--- src/rtl/fp_pkg.sv ---
// Shared FP-array types: default format widths, packed FP word and drain FSM states.
package fp_pkg;

  localparam int W_MANTISSA_DEF  = 8;
  localparam int W_EXPONENT_DEF  = 8;
  localparam int W_FP_NUMBER_DEF = W_MANTISSA_DEF + W_EXPONENT_DEF + 1;

  typedef struct packed {
    logic                      sign;
    logic [W_EXPONENT_DEF-1:0] exponent;
    logic [W_MANTISSA_DEF-1:0] mantissa;
  } fp_word_t;

  typedef enum logic {
    DRN_IDLE,
    DRN_STREAM
  } drain_state_e;

endpackage

--- src/rtl/fp_drain_shadow_buf.sv ---
// Shadow register array for one PE column: parallel load, indexed combinational read.
// Per-PE status flags are stored only when FP_RESULT_DRAIN_FLAGS_EN is defined.
module fp_drain_shadow_buf
  import fp_pkg::*;
#(
  parameter int W  = W_FP_NUMBER_DEF,
  parameter int N  = 4,
  localparam int WI = $clog2(N)
) (
  input  logic           clk,
  input  logic           rstn,
  input  logic           load_i,
  input  logic [N*W-1:0] din_i,
`ifdef FP_RESULT_DRAIN_FLAGS_EN
  input  logic [N-1:0]   ovf_i,
  input  logic [N-1:0]   unf_i,
  input  logic [N-1:0]   exc_i,
  output logic           rd_ovf_o,
  output logic           rd_unf_o,
  output logic           rd_exc_o,
`endif
  input  logic [WI-1:0]  rd_idx_i,
  output logic [W-1:0]   rd_data_o
);

  logic [W-1:0] mem_q [N];

  always_ff @(posedge clk or negedge rstn) begin
    if (!rstn) begin
      for (int i = 0; i < N; i++) mem_q[i] <= '0;
    end else if (load_i) begin
      for (int i = 0; i < N; i++) mem_q[i] <= din_i[i*W +: W];
    end
  end

  assign rd_data_o = mem_q[rd_idx_i];

`ifdef FP_RESULT_DRAIN_FLAGS_EN
  logic [N-1:0] ovf_q, unf_q, exc_q;

  always_ff @(posedge clk or negedge rstn) begin
    if (!rstn) begin
      ovf_q <= '0;
      unf_q <= '0;
      exc_q <= '0;
    end else if (load_i) begin
      ovf_q <= ovf_i;
      unf_q <= unf_i;
      exc_q <= exc_i;
    end
  end

  assign rd_ovf_o = ovf_q[rd_idx_i];
  assign rd_unf_o = unf_q[rd_idx_i];
  assign rd_exc_o = exc_q[rd_idx_i];
`endif

endmodule

--- src/rtl/fp_result_drain.sv ---
// Snapshots and zeroes one PE column in a single edge, then streams the words out on valid/ready.
// FP_RESULT_DRAIN_FLAGS_EN adds per-PE ovf/unf/exc flags carried alongside each word.
module fp_result_drain
  import fp_pkg::*;
#(
  parameter int W_MANTISSA  = W_MANTISSA_DEF,
  parameter int W_EXPONENT  = W_EXPONENT_DEF,
  parameter int N_PE        = 4,
  localparam int W_FP_NUMBER = W_MANTISSA + W_EXPONENT + 1,
  localparam int W_IDX       = $clog2(N_PE)
) (
  input  logic                        clk,
  input  logic                        rstn,
  input  logic [N_PE*W_FP_NUMBER-1:0] pe_x,
`ifdef FP_RESULT_DRAIN_FLAGS_EN
  input  logic [N_PE-1:0]             pe_ovf,
  input  logic [N_PE-1:0]             pe_unf,
  input  logic [N_PE-1:0]             pe_exc,
  output logic                        out_ovf,
  output logic                        out_unf,
  output logic                        out_exc,
`endif
  input  logic                        capture,
  output logic                        clear_pe,
  output logic                        busy,
  output logic [W_FP_NUMBER-1:0]      out_data,
  output logic [W_IDX-1:0]            out_idx,
  output logic                        out_valid,
  input  logic                        out_ready,
  output logic                        out_last,
  output logic                        done
);

  localparam logic [W_IDX-1:0] IDX_LAST = W_IDX'(N_PE - 1);

  drain_state_e     state_q, state_d;
  logic [W_IDX-1:0] idx_q, idx_d;
  logic             done_q, done_d;

  // Combinational so the PEs zero on the very edge the shadow buffer samples them.
  assign clear_pe = (state_q == DRN_IDLE) && capture;

  always_comb begin
    state_d = state_q;
    idx_d   = idx_q;
    done_d  = 1'b0;
    case (state_q)
      DRN_IDLE: begin
        if (capture) begin
          state_d = DRN_STREAM;
          idx_d   = '0;
        end
      end
      DRN_STREAM: begin
        if (out_ready) begin
          if (idx_q == IDX_LAST) begin
            state_d = DRN_IDLE;
            idx_d   = '0;
            done_d  = 1'b1;
          end else begin
            idx_d = idx_q + 1'b1;
          end
        end
      end
      default: begin
        state_d = DRN_IDLE;
        idx_d   = '0;
      end
    endcase
  end

  always_ff @(posedge clk or negedge rstn) begin
    if (!rstn) begin
      state_q <= DRN_IDLE;
      idx_q   <= '0;
      done_q  <= 1'b0;
    end else begin
      state_q <= state_d;
      idx_q   <= idx_d;
      done_q  <= done_d;
    end
  end

  fp_drain_shadow_buf #(
    .W (W_FP_NUMBER),
    .N (N_PE)
  ) u_shadow_buf (
    .clk       (clk),
    .rstn      (rstn),
    .load_i    (clear_pe),
    .din_i     (pe_x),
`ifdef FP_RESULT_DRAIN_FLAGS_EN
    .ovf_i     (pe_ovf),
    .unf_i     (pe_unf),
    .exc_i     (pe_exc),
    .rd_ovf_o  (out_ovf),
    .rd_unf_o  (out_unf),
    .rd_exc_o  (out_exc),
`endif
    .rd_idx_i  (idx_q),
    .rd_data_o (out_data)
  );

  assign out_valid = (state_q == DRN_STREAM);
  assign busy      = (state_q == DRN_STREAM);
  assign out_idx   = idx_q;
  assign out_last  = out_valid && (idx_q == IDX_LAST);
  assign done      = done_q;

endmodule

--- config.mk ---
export PLATFORM = asap7
export DESIGN_NAME = fp_result_drain
export DESIGN_NICKNAME = d
export VERILOG_FILES = /design/src/rtl/fp_pkg.sv /design/src/rtl/fp_drain_shadow_buf.sv /design/src/rtl/fp_result_drain.sv
export SDC_FILE = /design/constraint.sdc
export NUM_CORES = 1
export LEC_CHECK = 0
export BUFFER_PORTS_ARGS = -buffer_cell BUFx2_ASAP7_75t_R
export CAP_MARGIN = 20
export CORE_MARGIN = 1.5
export CORE_UTILIZATION = 59
export CORNER = BC
export CTS_CLUSTER_SIZE = 8
export DETAILED_ROUTE_END_ITERATION = 10
export GPL_TIMING_DRIVEN = 0
export PLACE_DENSITY = 0.87
export SYNTH_ARGS = -nofsm -noshare
export SYNTH_HDL_FRONTEND = slang
export SYNTH_HIERARCHICAL = 1
export SYNTH_MINIMUM_KEEP_SIZE = 0
export SYNTH_SLANG_ARGS = --single-unit
--- constraint.sdc ---
# times in ps, capacitances in fF
create_clock -name clk -period 355 [get_ports clk]
set_clock_uncertainty 20 [all_clocks]
set_input_delay 17.75 -clock clk [delete_from_list [all_inputs] [get_ports clk]]
set_output_delay 17.75 -clock clk [all_outputs]
set_load 0.5 [all_outputs]
==> impl_metrics.env, run 1 <==
export IMPL_tool_error="[ERROR DPL-0033] detailed placement checks failed during check placement."
export IMPL_netlist_top_cells_area="DFFASRHQNx1 (51%), AO21x1 (15%), NOR2x1 (14%), OA211x2 (3.7%), INVx1 (3.0%)"
export IMPL_synth_comb_area_leader="compound AO/OA/AOI/OAI gates"
export IMPL_portBuffers=95
export IMPL_status="stopped before the end"
export IMPL_row_count=34
export IMPL_synth_xor_xnor_area_share=0.00301
export IMPL_clock_sinks=72
export IMPL_grt_max_degree=73
export IMPL_yosysWarnings=33
export IMPL_cts_resized=0
export IMPL_io_pins=96
export IMPL_yosys_area_top_type="DFFASRHQNx1"
export IMPL_dp_hpwl_um=946
export IMPL_die_y_um=12.5
export IMPL_postSynthAreaPerCell_um2=0.143
export IMPL_lastStage="global routing (5_1_grt)"
export IMPL_synth_top_area_frac=0.513
export IMPL_netlist_area_um2=53.2
export IMPL_cts_root_buf="BUFx2"
export IMPL_start_util=0.613
export IMPL_gp_congestion=0.584
export IMPL_synthSimpleGateAreaFrac=0.181
export IMPL_synth_cell_types=23
export IMPL_seq_area_frac_synth=0.513
export IMPL_synth_seq_cells=72
export IMPL_htreeDepth=3
export IMPL_cts_buffers=9
export IMPL_syn_inst=373
export IMPL_fp_dieW_um=12.5
export IMPL_clockBufferDepth=2
export IMPL_synth_compound_area_frac=0.214
export IMPL_synthAdderAreaFrac=0
export IMPL_postCtsSetupBuffers=0
export IMPL_postCtsHoldBufs=126
synthesized netlist by cell type:
library cell / n
AO21x1: 93
NOR2x1: 85
DFFASRHQNx1: 72
INVx1: 36
NAND2x1: 17
OA211x2: 17
BUFx2: 12
AO21x2: 10
BUFx3: 9
BUFx6f: 3
INVx2: 3
NOR2x2: 3
BUFx12f: 2
TIEHIx1: 2
AND2x2: 1
AO22x1: 1
AO32x1: 1
BUFx4f: 1
INVx3: 1
INVx4: 1
OR3x1: 1
OR3x2: 1
XNOR2x2: 1
per-stage QoR:
step           setup WS, ps  cell area, um2  utilization  instances  hold slack, ps
2_1_floorplan           174            56.3            -        443           -19.2
3_3_place_gp            150            65.2        0.751        606            11.6
3_5_place_dp            148            65.2        0.751        606            11.7
4_1_cts                91.4            75.6        0.872        748           -40.4
logic make-up after synthesis:
logic type      Yosys count
compound gates          122
xor+xnor                  1
buf+inv                  68
flops                    72
other cells               2
simple gates            108
==> inputs of run 2 (changes only) <==
- CORE_UTILIZATION: 59 -> 40
- CTS_CLUSTER_SIZE: 8 -> not set
- PLACE_DENSITY: 0.87 -> not set
- PLACE_DENSITY_LB_ADDON: not set -> 0.15
==> run 2 against run 1 <==
The flow now finishes without violations. Synthesized cell count unchanged. Synthesized area unchanged.
==> impl_metrics.env, run 2 <==
export IMPL_status="complete, no violations"
export IMPL_worst_hold_startpoint="pe_x[1]"
export IMPL_ir_worst_vdd_mv=6.95
export IMPL_netlist_area_um2=53.2
export IMPL_drtPass1Iterations=3
export IMPL_synth_comb_area_leader="compound AO/OA/AOI/OAI gates"
export IMPL_drtIter0Drc=78
export IMPL_io_pins=96
export IMPL_drt_wl_total_um=1530
export IMPL_setup_slack_ps=93.2
export IMPL_min_path_type="input port to flip-flop"
export IMPL_cts_tree="done"
export IMPL_drive_above_1_share=0.549
export IMPL_post_route_drc_count=0
export IMPL_row_count=42
export IMPL_clockBufferDepth=2
export IMPL_grtUsageTotal=0.0791
export IMPL_timing_fmax_ghz=3.82
export IMPL_p_per_area_nw_per_um2=23400
export IMPL_finalHoldViolations=0
export IMPL_clk_pin_slew_ps=17
export IMPL_synth_top_area_frac=0.513
export IMPL_postLayoutCellArea_um2=88.6
export IMPL_finalCritPeriodShare=0.738
export IMPL_hold_path_end="u_shadow_buf/mem_q[52]$_DFFE_PN0P_"
export IMPL_critPathKind="flip-flop to primary output"
export IMPL_htreeDepth=3
export IMPL_synth_cell_types=23
export IMPL_timing_rr_end="u_shadow_buf/mem_q[58]$_DFFE_PN0P_"
export IMPL_yosys_top_cells_count="AO21x1 (93), NOR2x1 (85), DFFASRHQNx1 (72), INVx1 (36)"
export IMPL_end_kind="primary output"
export IMPL_rsz0062_at_grt="false"
export IMPL_synth_seq_cells=72
export IMPL_place_area_um2=65.7
export IMPL_seq_area_frac_synth=0.513
export IMPL_portBuffers=95
export IMPL_layout_nets=905
export IMPL_cts_root_buf="BUFx4"
export IMPL_finalMaxSlewViolations=0
export IMPL_grt_pass1_wl_um=2120
export IMPL_grt_overflow_total=0
export IMPL_hold_path_depth=5
export IMPL_finalCriticalPeriod_ps=262
export IMPL_post_place_ws_ps=146
export IMPL_nFillCells=690
export IMPL_avgRoutedWirePerCell_um=1.66
export IMPL_yosysWarnings=33
export IMPL_cap_viol_max_count=0
export IMPL_critPathRequiredTime_ps=317
export IMPL_synthSimpleGateAreaFrac=0.181
export IMPL_fp_dieW_um=14.5
export IMPL_layout_common_cells="BUFx2 (392), AO21x1 (93), NOR2x1 (85)"
export IMPL_clock_latency_ps=46
export IMPL_synthAdderAreaFrac=0
export IMPL_synth_most_common_cell="AO21x1"
export IMPL_dp_hpwl_um=958
export IMPL_largest_register_ffs=68
export IMPL_multiInputGateArea_um2=21.2
export IMPL_postCtsSetupBuffers=0
export IMPL_regArea_um2=27.3
export IMPL_power_leakage_uw=0.0429
export IMPL_synth_xor_xnor_area_share=0.00301
export IMPL_postSynthAreaPerCell_um2=0.143
export IMPL_num_antenna_cells=0
export IMPL_mostFrequentLayoutCell="BUFx2"
export IMPL_worstPathArrival_ps=224
export IMPL_yosys_area_top_type="DFFASRHQNx1"
export IMPL_relSlewSlack=0.587
export IMPL_viasPerCell=5.67
export IMPL_coreArea_um2=130
export IMPL_grt_pass1_vias=4384
export IMPL_rrSetupSlack_ps=149
export IMPL_synth_compound_area_frac=0.214
export IMPL_reg2reg_depth=6
export IMPL_cts_buffers=9
export IMPL_area_growth_syn_to_layout_pct=66.4
export IMPL_design_die_area_um2=211
export IMPL_reg2reg_from="busy$_DFF_PN0_"
export IMPL_synth_ff_type="DFFASRHQNx1"
export IMPL_gp_congestion=0.558
export IMPL_clock_sinks=72
export IMPL_setup_viol=0
export IMPL_async_reset_ff_frac=1.00
export IMPL_num_vias=5230
export IMPL_die_y_um=14.5
export IMPL_grt_max_degree=73
export IMPL_worst_pin_slew_ps=132
export IMPL_syn_inst=373
export IMPL_cp_max_fo=10
export IMPL_netlist_top_cells_area="DFFASRHQNx1 (51%), AO21x1 (15%), NOR2x1 (14%), OA211x2 (3.7%), INVx1 (3.0%)"
export IMPL_regMostFlops="u_shadow_buf/mem_q"
export IMPL_critPathLaunchType="flip-flop"
export IMPL_ant_nets=0
export IMPL_start_util=0.408
export IMPL_finalSetupTns_ps=0
## run 2: cell counts after synthesis
No cell type changed its count.
## run 2: layout make-up
| type | count | area share |
|---|---|---|
| Timing Repair Buffer | 379 | 0.315 |
| Sequential cell | 72 | 0.308 |
| Multi-Input combinational cell | 231 | 0.239 |
| Tie cell | 72 | 0.0356 |
| Buffer | 27 | 0.0310 |
| Tap cell | 84 | 0.0277 |
| Inverter | 41 | 0.0216 |
| Clock buffer | 15 | 0.0212 |
| Clock inverter | 1 | 0.000823 |
## run 2: worst max-delay path, stage by stage, from the launching register on
cell	delay (ps)
DFFASRHQNx1	54
INVx2	15
BUFx6f	18
INVx4	9
BUFx4f	17
OA211x2	29
AO21x2	18
BUFx2	13
## run 2: report_power, final
part           switching, uW  leakage (uW)  internal [uW]  total, uW
Clock                    106       0.00158            132        238
Sequential               131       0.00831            527        658
Combinational            468        0.0330            704       1170
Total                    705        0.0429           1360       2070
## run 2: through the flow
stage	total power [uW]	hold WS, ps	utilization	std cells
global route	2140	-0.192	0.679	922
global placement	1590	11.6	0.503	622
detailed placement	1590	11.7	0.503	622
finish	2070	1.52	0.679	922
floorplan	1380	-19.2	-	443
CTS	1960	-38.7	0.590	767
## run 2: cells by family after synthesis
group,Yosys count
AOI/OAI and AO/OA,122
and+or+nand+nor,108
DFF,72
buffers and inverters,68
other,2
xor gates and xnor gates,1
## run 2: worst max-delay path by stage
stage,cells after the start,start,slack [ps],endpoint
CTS,7,out_idx[0]$_DFFE_PN0P_,93,out_data[10]
finish,7,out_idx[0]$_DFFE_PN0P_,93,out_data[10]
detailed placement,7,out_idx[0]$_DFFE_PN0P_,146,out_data[10]
global route,7,out_idx[0]$_DFFE_PN0P_,84,out_data[10]
floorplan,6,out_idx[0]$_DFFE_PN0P_,174,out_data[10]
global placement,7,out_idx[0]$_DFFE_PN0P_,148,out_data[10]
## run 2: repair_timing
action	4_1_cts	5_1_grt
hold endpoints to repair	72	109
resized for setup	0	0
hold buffers	129	154
## run 2: routing by layer
metal  routed length (um)  track usage
M7                      0            0
M6                      0            0
M5                     73       0.0376
M4                    139       0.0193
M3                    757        0.156
M2                    558        0.174
(Power assumes the default switching activity.)
==> inputs of run 3 (changes only) <==
- clock period: 355 -> 240 ps (I/O delays scaled with it)
==> run 3 against run 2 <==
The run now ends with hold timing unresolved. Register-to-register slack lost 110 ps. Largest power group unchanged. Critical endpoint is now out_data[14]. Critical path depth fell by 1. Highest routed layer unchanged. Worst setup slack got worse by 89 ps.
==> impl_metrics.env, run 3 (synthesis results as in run 2) <==
export IMPL_final_cells=928
export IMPL_coreArea_um2=130
export IMPL_area_growth_syn_to_layout_pct=67.7
export IMPL_grt_overflow_total=0
export IMPL_drive_above_1_share=0.552
export IMPL_finalCriticalPeriod_ps=235
export IMPL_clock_sinks=72
export IMPL_grt_pass1_wl_um=2140
export IMPL_num_vias=5321
export IMPL_portBuffers=95
export IMPL_rsz0062_at_grt="true"
export IMPL_cts_root_buf="BUFx4"
export IMPL_mostFrequentLayoutCell="BUFx2"
export IMPL_row_count=42
export IMPL_hold_path_depth=5
export IMPL_p_per_area_nw_per_um2=34800
export IMPL_ant_nets=0
export IMPL_critPathSlowestCell="DFFASRHQNx1"
export IMPL_worst_hold_startpoint="pe_x[55]"
export IMPL_critPathLaunchType="flip-flop"
export IMPL_avgRoutedWirePerCell_um=1.68
export IMPL_timing_fmax_ghz=4.25
export IMPL_layout_nets=911
export IMPL_drtPass1Iterations=3
export IMPL_io_pins=96
export IMPL_reg2reg_from="busy$_DFF_PN0_"
export IMPL_clk_pin_slew_ps=17
export IMPL_ir_worst_vdd_mv=10.4
export IMPL_min_path_type="input port to flip-flop"
export IMPL_grt_pass1_vias=4410
export IMPL_setup_viol=0
export IMPL_regMostFlops="u_shadow_buf/mem_q"
export IMPL_critPathMaxStageDelay_ps=47
export IMPL_gp_congestion=0.558
export IMPL_crit_top_cell="AO21x1"
export IMPL_grt_max_degree=73
export IMPL_post_route_drc_count=0
export IMPL_postLayoutCellArea_um2=89.2
export IMPL_rrSetupSlack_ps=34
export IMPL_worst_pin_slew_ps=130
export IMPL_power_leakage_uw=0.0435
export IMPL_viasPerCell=5.73
export IMPL_worstPathArrival_ps=203
export IMPL_largest_register_ffs=68
export IMPL_hold_path_end="u_shadow_buf/mem_q[4]$_DFFE_PN0P_"
export IMPL_fp_dieW_um=14.5
export IMPL_totalPowerFinal_uw=3110
export IMPL_violations="hold timing"
export IMPL_num_antenna_cells=0
export IMPL_layout_common_cells="BUFx2 (387), AO21x1 (93), NOR2x1 (85)"
export IMPL_timing_rr_end="u_shadow_buf/mem_q[58]$_DFFE_PN0P_"
export IMPL_start_util=0.408
export IMPL_htreeDepth=3
export IMPL_grtUsageTotal=0.0798
export IMPL_finalMaxSlewViolations=0
export IMPL_clockBufferDepth=2
export IMPL_design_die_area_um2=211
export IMPL_setup_slack_ps=4.53
export IMPL_finalHoldViolations=2
export IMPL_reg2reg_depth=6
export IMPL_holdWs_ps=-6.45
export IMPL_place_area_um2=65.7
export IMPL_critPathRequiredTime_ps=208
export IMPL_cap_viol_max_count=0
export IMPL_cts_tree="done"
export IMPL_status="complete, but fails checks"
export IMPL_dp_hpwl_um=958
export IMPL_end_kind="primary output"
export IMPL_cp_max_fo=10
export IMPL_finalCritPeriodShare=0.981
export IMPL_relSlewSlack=0.594
export IMPL_cts_buffers=9
export IMPL_drt_wl_total_um=1560
export IMPL_crit_chain="INVx2 -> BUFx4f -> NOR2x1 -> AO21x1 -> AO21x1 -> BUFx2"
export IMPL_clock_latency_ps=46
export IMPL_critPathKind="flip-flop to primary output"
export IMPL_drtIter0Drc=119
export IMPL_dp_cells=622
export IMPL_die_y_um=14.5
export IMPL_post_place_ws_ps=37.2
[run 3: per-layer routing]
layer	GRT usage	routed length, um	vias to the layer above
M3	0.160	769	359
M1	-	-	2056
M6	0	0	0
M5	0.0376	77	0
M7	0	0	-
M4	0.0193	148	65
M2	0.174	560	2841
[run 3: cell type report]
class | instances | area (um2)
Buffer | 26 | 2.71
Sequential cell | 72 | 27.3
Clock buffer | 15 | 1.88
Inverter | 41 | 1.91
Clock inverter | 1 | 0.0729
Tap cell | 84 | 2.45
Multi-Input combinational cell | 231 | 21.2
Timing Repair Buffer | 386 | 28.6
Tie cell | 72 | 3.15
Fill cell | 692 | 41.2
[run 3: power breakdown]
group | internal, uW | total [uW] | switching, uW
sequential | 779 | 971 | 192
clock | 195 | 352 | 157
combinational | 1080 | 1790 | 706
[run 3: worst max-delay path by stage]
stage,from,to,slack (ps),depth (start not counted)
3_3_place_gp,out_idx[0]$_DFFE_PN0P_,out_data[10],39,7
5_1_grt,out_idx[1]$_DFFE_PN0P_,out_data[11],-4,6
6_report,out_idx[1]$_DFFE_PN0P_,out_data[14],5,6
4_1_cts,out_idx[0]$_DFFE_PN0P_,out_data[10],2,7
2_1_floorplan,out_idx[0]$_DFFE_PN0P_,out_data[10],65,6
3_5_place_dp,out_idx[0]$_DFFE_PN0P_,out_data[10],37,7
[run 3: stage by stage]
stage	TNS (ps)	utilization
after floorplan	0	-
after global placement	0	0.503
after detailed placement	0	0.503
after CTS	0	0.594
after global routing	-29.9	0.684
final	0	0.684
[run 3: repair_timing]
item / 4_1_cts / 5_1_grt
pin swaps: 0 / 5
hold buffers: 129 / 155
resized for setup: 3 / 9
setup buffers: 5 / 0
endpoints found under the hold margin: 77 / 109
setup endpoints to repair: 15 / 14
cloned: 0 / 1
[run 3: critical path: cells and delay by family (launching register included)]
kind                   cells  cell delay, ps
flip-flops                 1              47
AND/OR/NAND/NOR            1              14
AO/OA/AOI/OAI              2              33
buffers and inverters      3              57
==> inputs of run 4 (changes only) <==
- CTS_BUF_LIST: not set -> BUFx4_ASAP7_75t_R BUFx8_ASAP7_75t_R BUFx16f_ASAP7_75t_R
==> run 4 against run 3 <==
The run still ends with hold timing unresolved. Register-to-register slack about the same. Total power down 1.4%. Utilization down 0.22 points. Highest routed layer unchanged. Sequential share of layout area up 0.10 points. Largest power group unchanged. Critical path depth unchanged. Critical endpoint is now out_data[10]. Worst hold slack worse by 0.69 ps. Final cell count unchanged. Fmax down 0.19%. Sequential power about the same. Final area down 0.33%.
==> impl_metrics.env, run 4 (synthesis results as in run 2) <==
export IMPL_ant_nets=0
export IMPL_post_route_util=0.682
export IMPL_clock_sinks=72
export IMPL_internal_power_uw=2010
export IMPL_clockBufferDepth=2
export IMPL_gp_congestion=0.558
export IMPL_grt_max_degree=73
export IMPL_finalMaxSlewViolations=0
export IMPL_power_leakage_uw=0.0432
export IMPL_largest_register_ffs=68
export IMPL_area_growth_syn_to_layout_pct=67.2
export IMPL_drt_wl_total_um=1570
export IMPL_postLayoutCellArea_um2=89.0
export IMPL_htreeDepth=3
export IMPL_cap_viol_max_count=0
export IMPL_die_y_um=14.5
export IMPL_hold_path_end="u_shadow_buf/mem_q[51]$_DFFE_PN0P_"
export IMPL_finalHoldViolations=3
export IMPL_drive_above_1_share=0.552
export IMPL_finalSetupTns_ps=0
export IMPL_end_kind="primary output"
export IMPL_clock_latency_ps=46
export IMPL_power_net_switching_uw=1060
export IMPL_combPwrFrac=0.583
export IMPL_start_util=0.408
export IMPL_grtUsageTotal=0.0803
export IMPL_rrSetupSlack_ps=33
export IMPL_power_frac_seq=0.316
export IMPL_cts_buffers=9
export IMPL_hold_path_depth=5
export IMPL_drtPass1Iterations=2
export IMPL_status="complete, but fails checks"
export IMPL_ir_worst_vdd_mv=10.4
export IMPL_layout_common_cells="BUFx2 (385), AO21x1 (93), NOR2x1 (85)"
export IMPL_reg2reg_from="busy$_DFF_PN0_"
export IMPL_pwr_share_clk=0.101
export IMPL_violations="hold timing"
export IMPL_nFillCells=707
export IMPL_finalCritPeriodShare=0.983
export IMPL_cts_tree="done"
export IMPL_dr_wl_m3_um=775
export IMPL_setup_slack_ps=4.09
export IMPL_worst_pin_slew_ps=127
export IMPL_clk_pin_slew_ps=17
export IMPL_row_count=42
export IMPL_coreArea_um2=130
export IMPL_regMostFlops="u_shadow_buf/mem_q"
export IMPL_min_path_type="input port to flip-flop"
export IMPL_grt_overflow_total=0
export IMPL_critPathLaunchType="flip-flop"
export IMPL_post_place_ws_ps=37.2
export IMPL_num_vias=5320
export IMPL_reg2reg_depth=6
export IMPL_setup_viol=0
export IMPL_num_antenna_cells=0
export IMPL_viasPerCell=5.73
export IMPL_fp_dieW_um=14.5
export IMPL_swShare=0.344
export IMPL_finalCriticalPeriod_ps=236
export IMPL_drtIter0Drc=113
export IMPL_layout_nets=911
export IMPL_timing_fmax_ghz=4.24
export IMPL_grt_pass1_vias=4434
export IMPL_critPathRequiredTime_ps=208
export IMPL_design_die_area_um2=211
export IMPL_wirelength_m2_um=560
export IMPL_p_per_area_nw_per_um2=34500
export IMPL_relSlewSlack=0.604
export IMPL_worst_hold_startpoint="pe_x[0]"
export IMPL_cp_max_fo=10
export IMPL_mostFrequentLayoutCell="BUFx2"
export IMPL_cts_root_buf="BUFx4"
export IMPL_critPathKind="flip-flop to primary output"
export IMPL_rsz0062_at_grt="true"
export IMPL_dp_hpwl_um=958
export IMPL_place_area_um2=65.7
export IMPL_wl_m4_um=152
export IMPL_holdWs_ps=-7.14
export IMPL_portBuffers=95
export IMPL_io_pins=96
export IMPL_timing_rr_end="u_shadow_buf/mem_q[58]$_DFFE_PN0P_"
export IMPL_avgRoutedWirePerCell_um=1.69
export IMPL_post_route_drc_count=0
export IMPL_worstPathArrival_ps=204
export IMPL_grt_pass1_wl_um=2140
==> run 4: metrics by stage <==
| step | total power, uW | cells | hold WS [ps] |
|---|---|---|---|
| after floorplan | 2040 | 443 | -24.9 |
| after global placement | 2340 | 622 | 5.85 |
| after detailed placement | 2350 | 622 | 5.98 |
| after CTS | 2890 | 772 | -44.6 |
| after global routing | 3170 | 928 | -8.52 |
| final | 3070 | 928 | -7.14 |
==> run 4: worst max path at each step <==
stage               slack (ps)      endpoint                   start
global placement            39  out_data[10]  out_idx[0]$_DFFE_PN0P_
finish                       4  out_data[10]  out_idx[1]$_DFFE_PN0P_
global route                -4  out_data[11]  out_idx[1]$_DFFE_PN0P_
floorplan                   65  out_data[10]  out_idx[0]$_DFFE_PN0P_
CTS                          2  out_data[10]  out_idx[0]$_DFFE_PN0P_
detailed placement          37  out_data[10]  out_idx[0]$_DFFE_PN0P_
==> run 4: repair_timing <==
item | in CTS | in global routing
setup buffers | 5 | 0
hold endpoints to repair | 80 | 109
pin swaps | 0 | 5
endpoints found under the setup margin | 15 | 14
resized for setup | 3 | 9
gates cloned | 0 | 1
hold buffers | 129 | 155
==> run 4: routing by layer <==
layer	track usage	share of wire	vias up
M4	0.0196	0.097	64
M1	-	-	2056
M6	0	0	0
M2	0.174	0.36	2851
M7	0	0	-
M3	0.161	0.49	349
M5	0.0384	0.050	0
==> run 4: final cells by class <==
type | count | area, um2 | share of cell area
Timing Repair Buffer | 386 | 28.6 | 0.321
Sequential cell | 72 | 27.3 | 0.307
Multi-Input combinational cell | 231 | 21.2 | 0.238
Tie cell | 72 | 3.15 | 0.0354
Buffer | 26 | 2.71 | 0.0305
Tap cell | 84 | 2.45 | 0.0275
Inverter | 41 | 1.91 | 0.0215
Clock buffer | 13 | 1.47 | 0.0166
Clock inverter | 3 | 0.190 | 0.00213
==> run 4: power by group through the flow <==
stage,sequential (uW),combinational [uW],clock (uW)
floorplan,961,1080,0
finish,971,1790,309
global route,985,1860,325
global placement,984,1360,0
detailed placement,984,1370,0
CTS,970,1610,311
==> run 4: worst max-delay path: stages (launching register included) <==
cell	delay (ps)
DFFASRHQNx1	47
INVx2	19
BUFx6f	21
NAND2x1	7
OA211x2	26
AO21x2	18
BUFx2	13
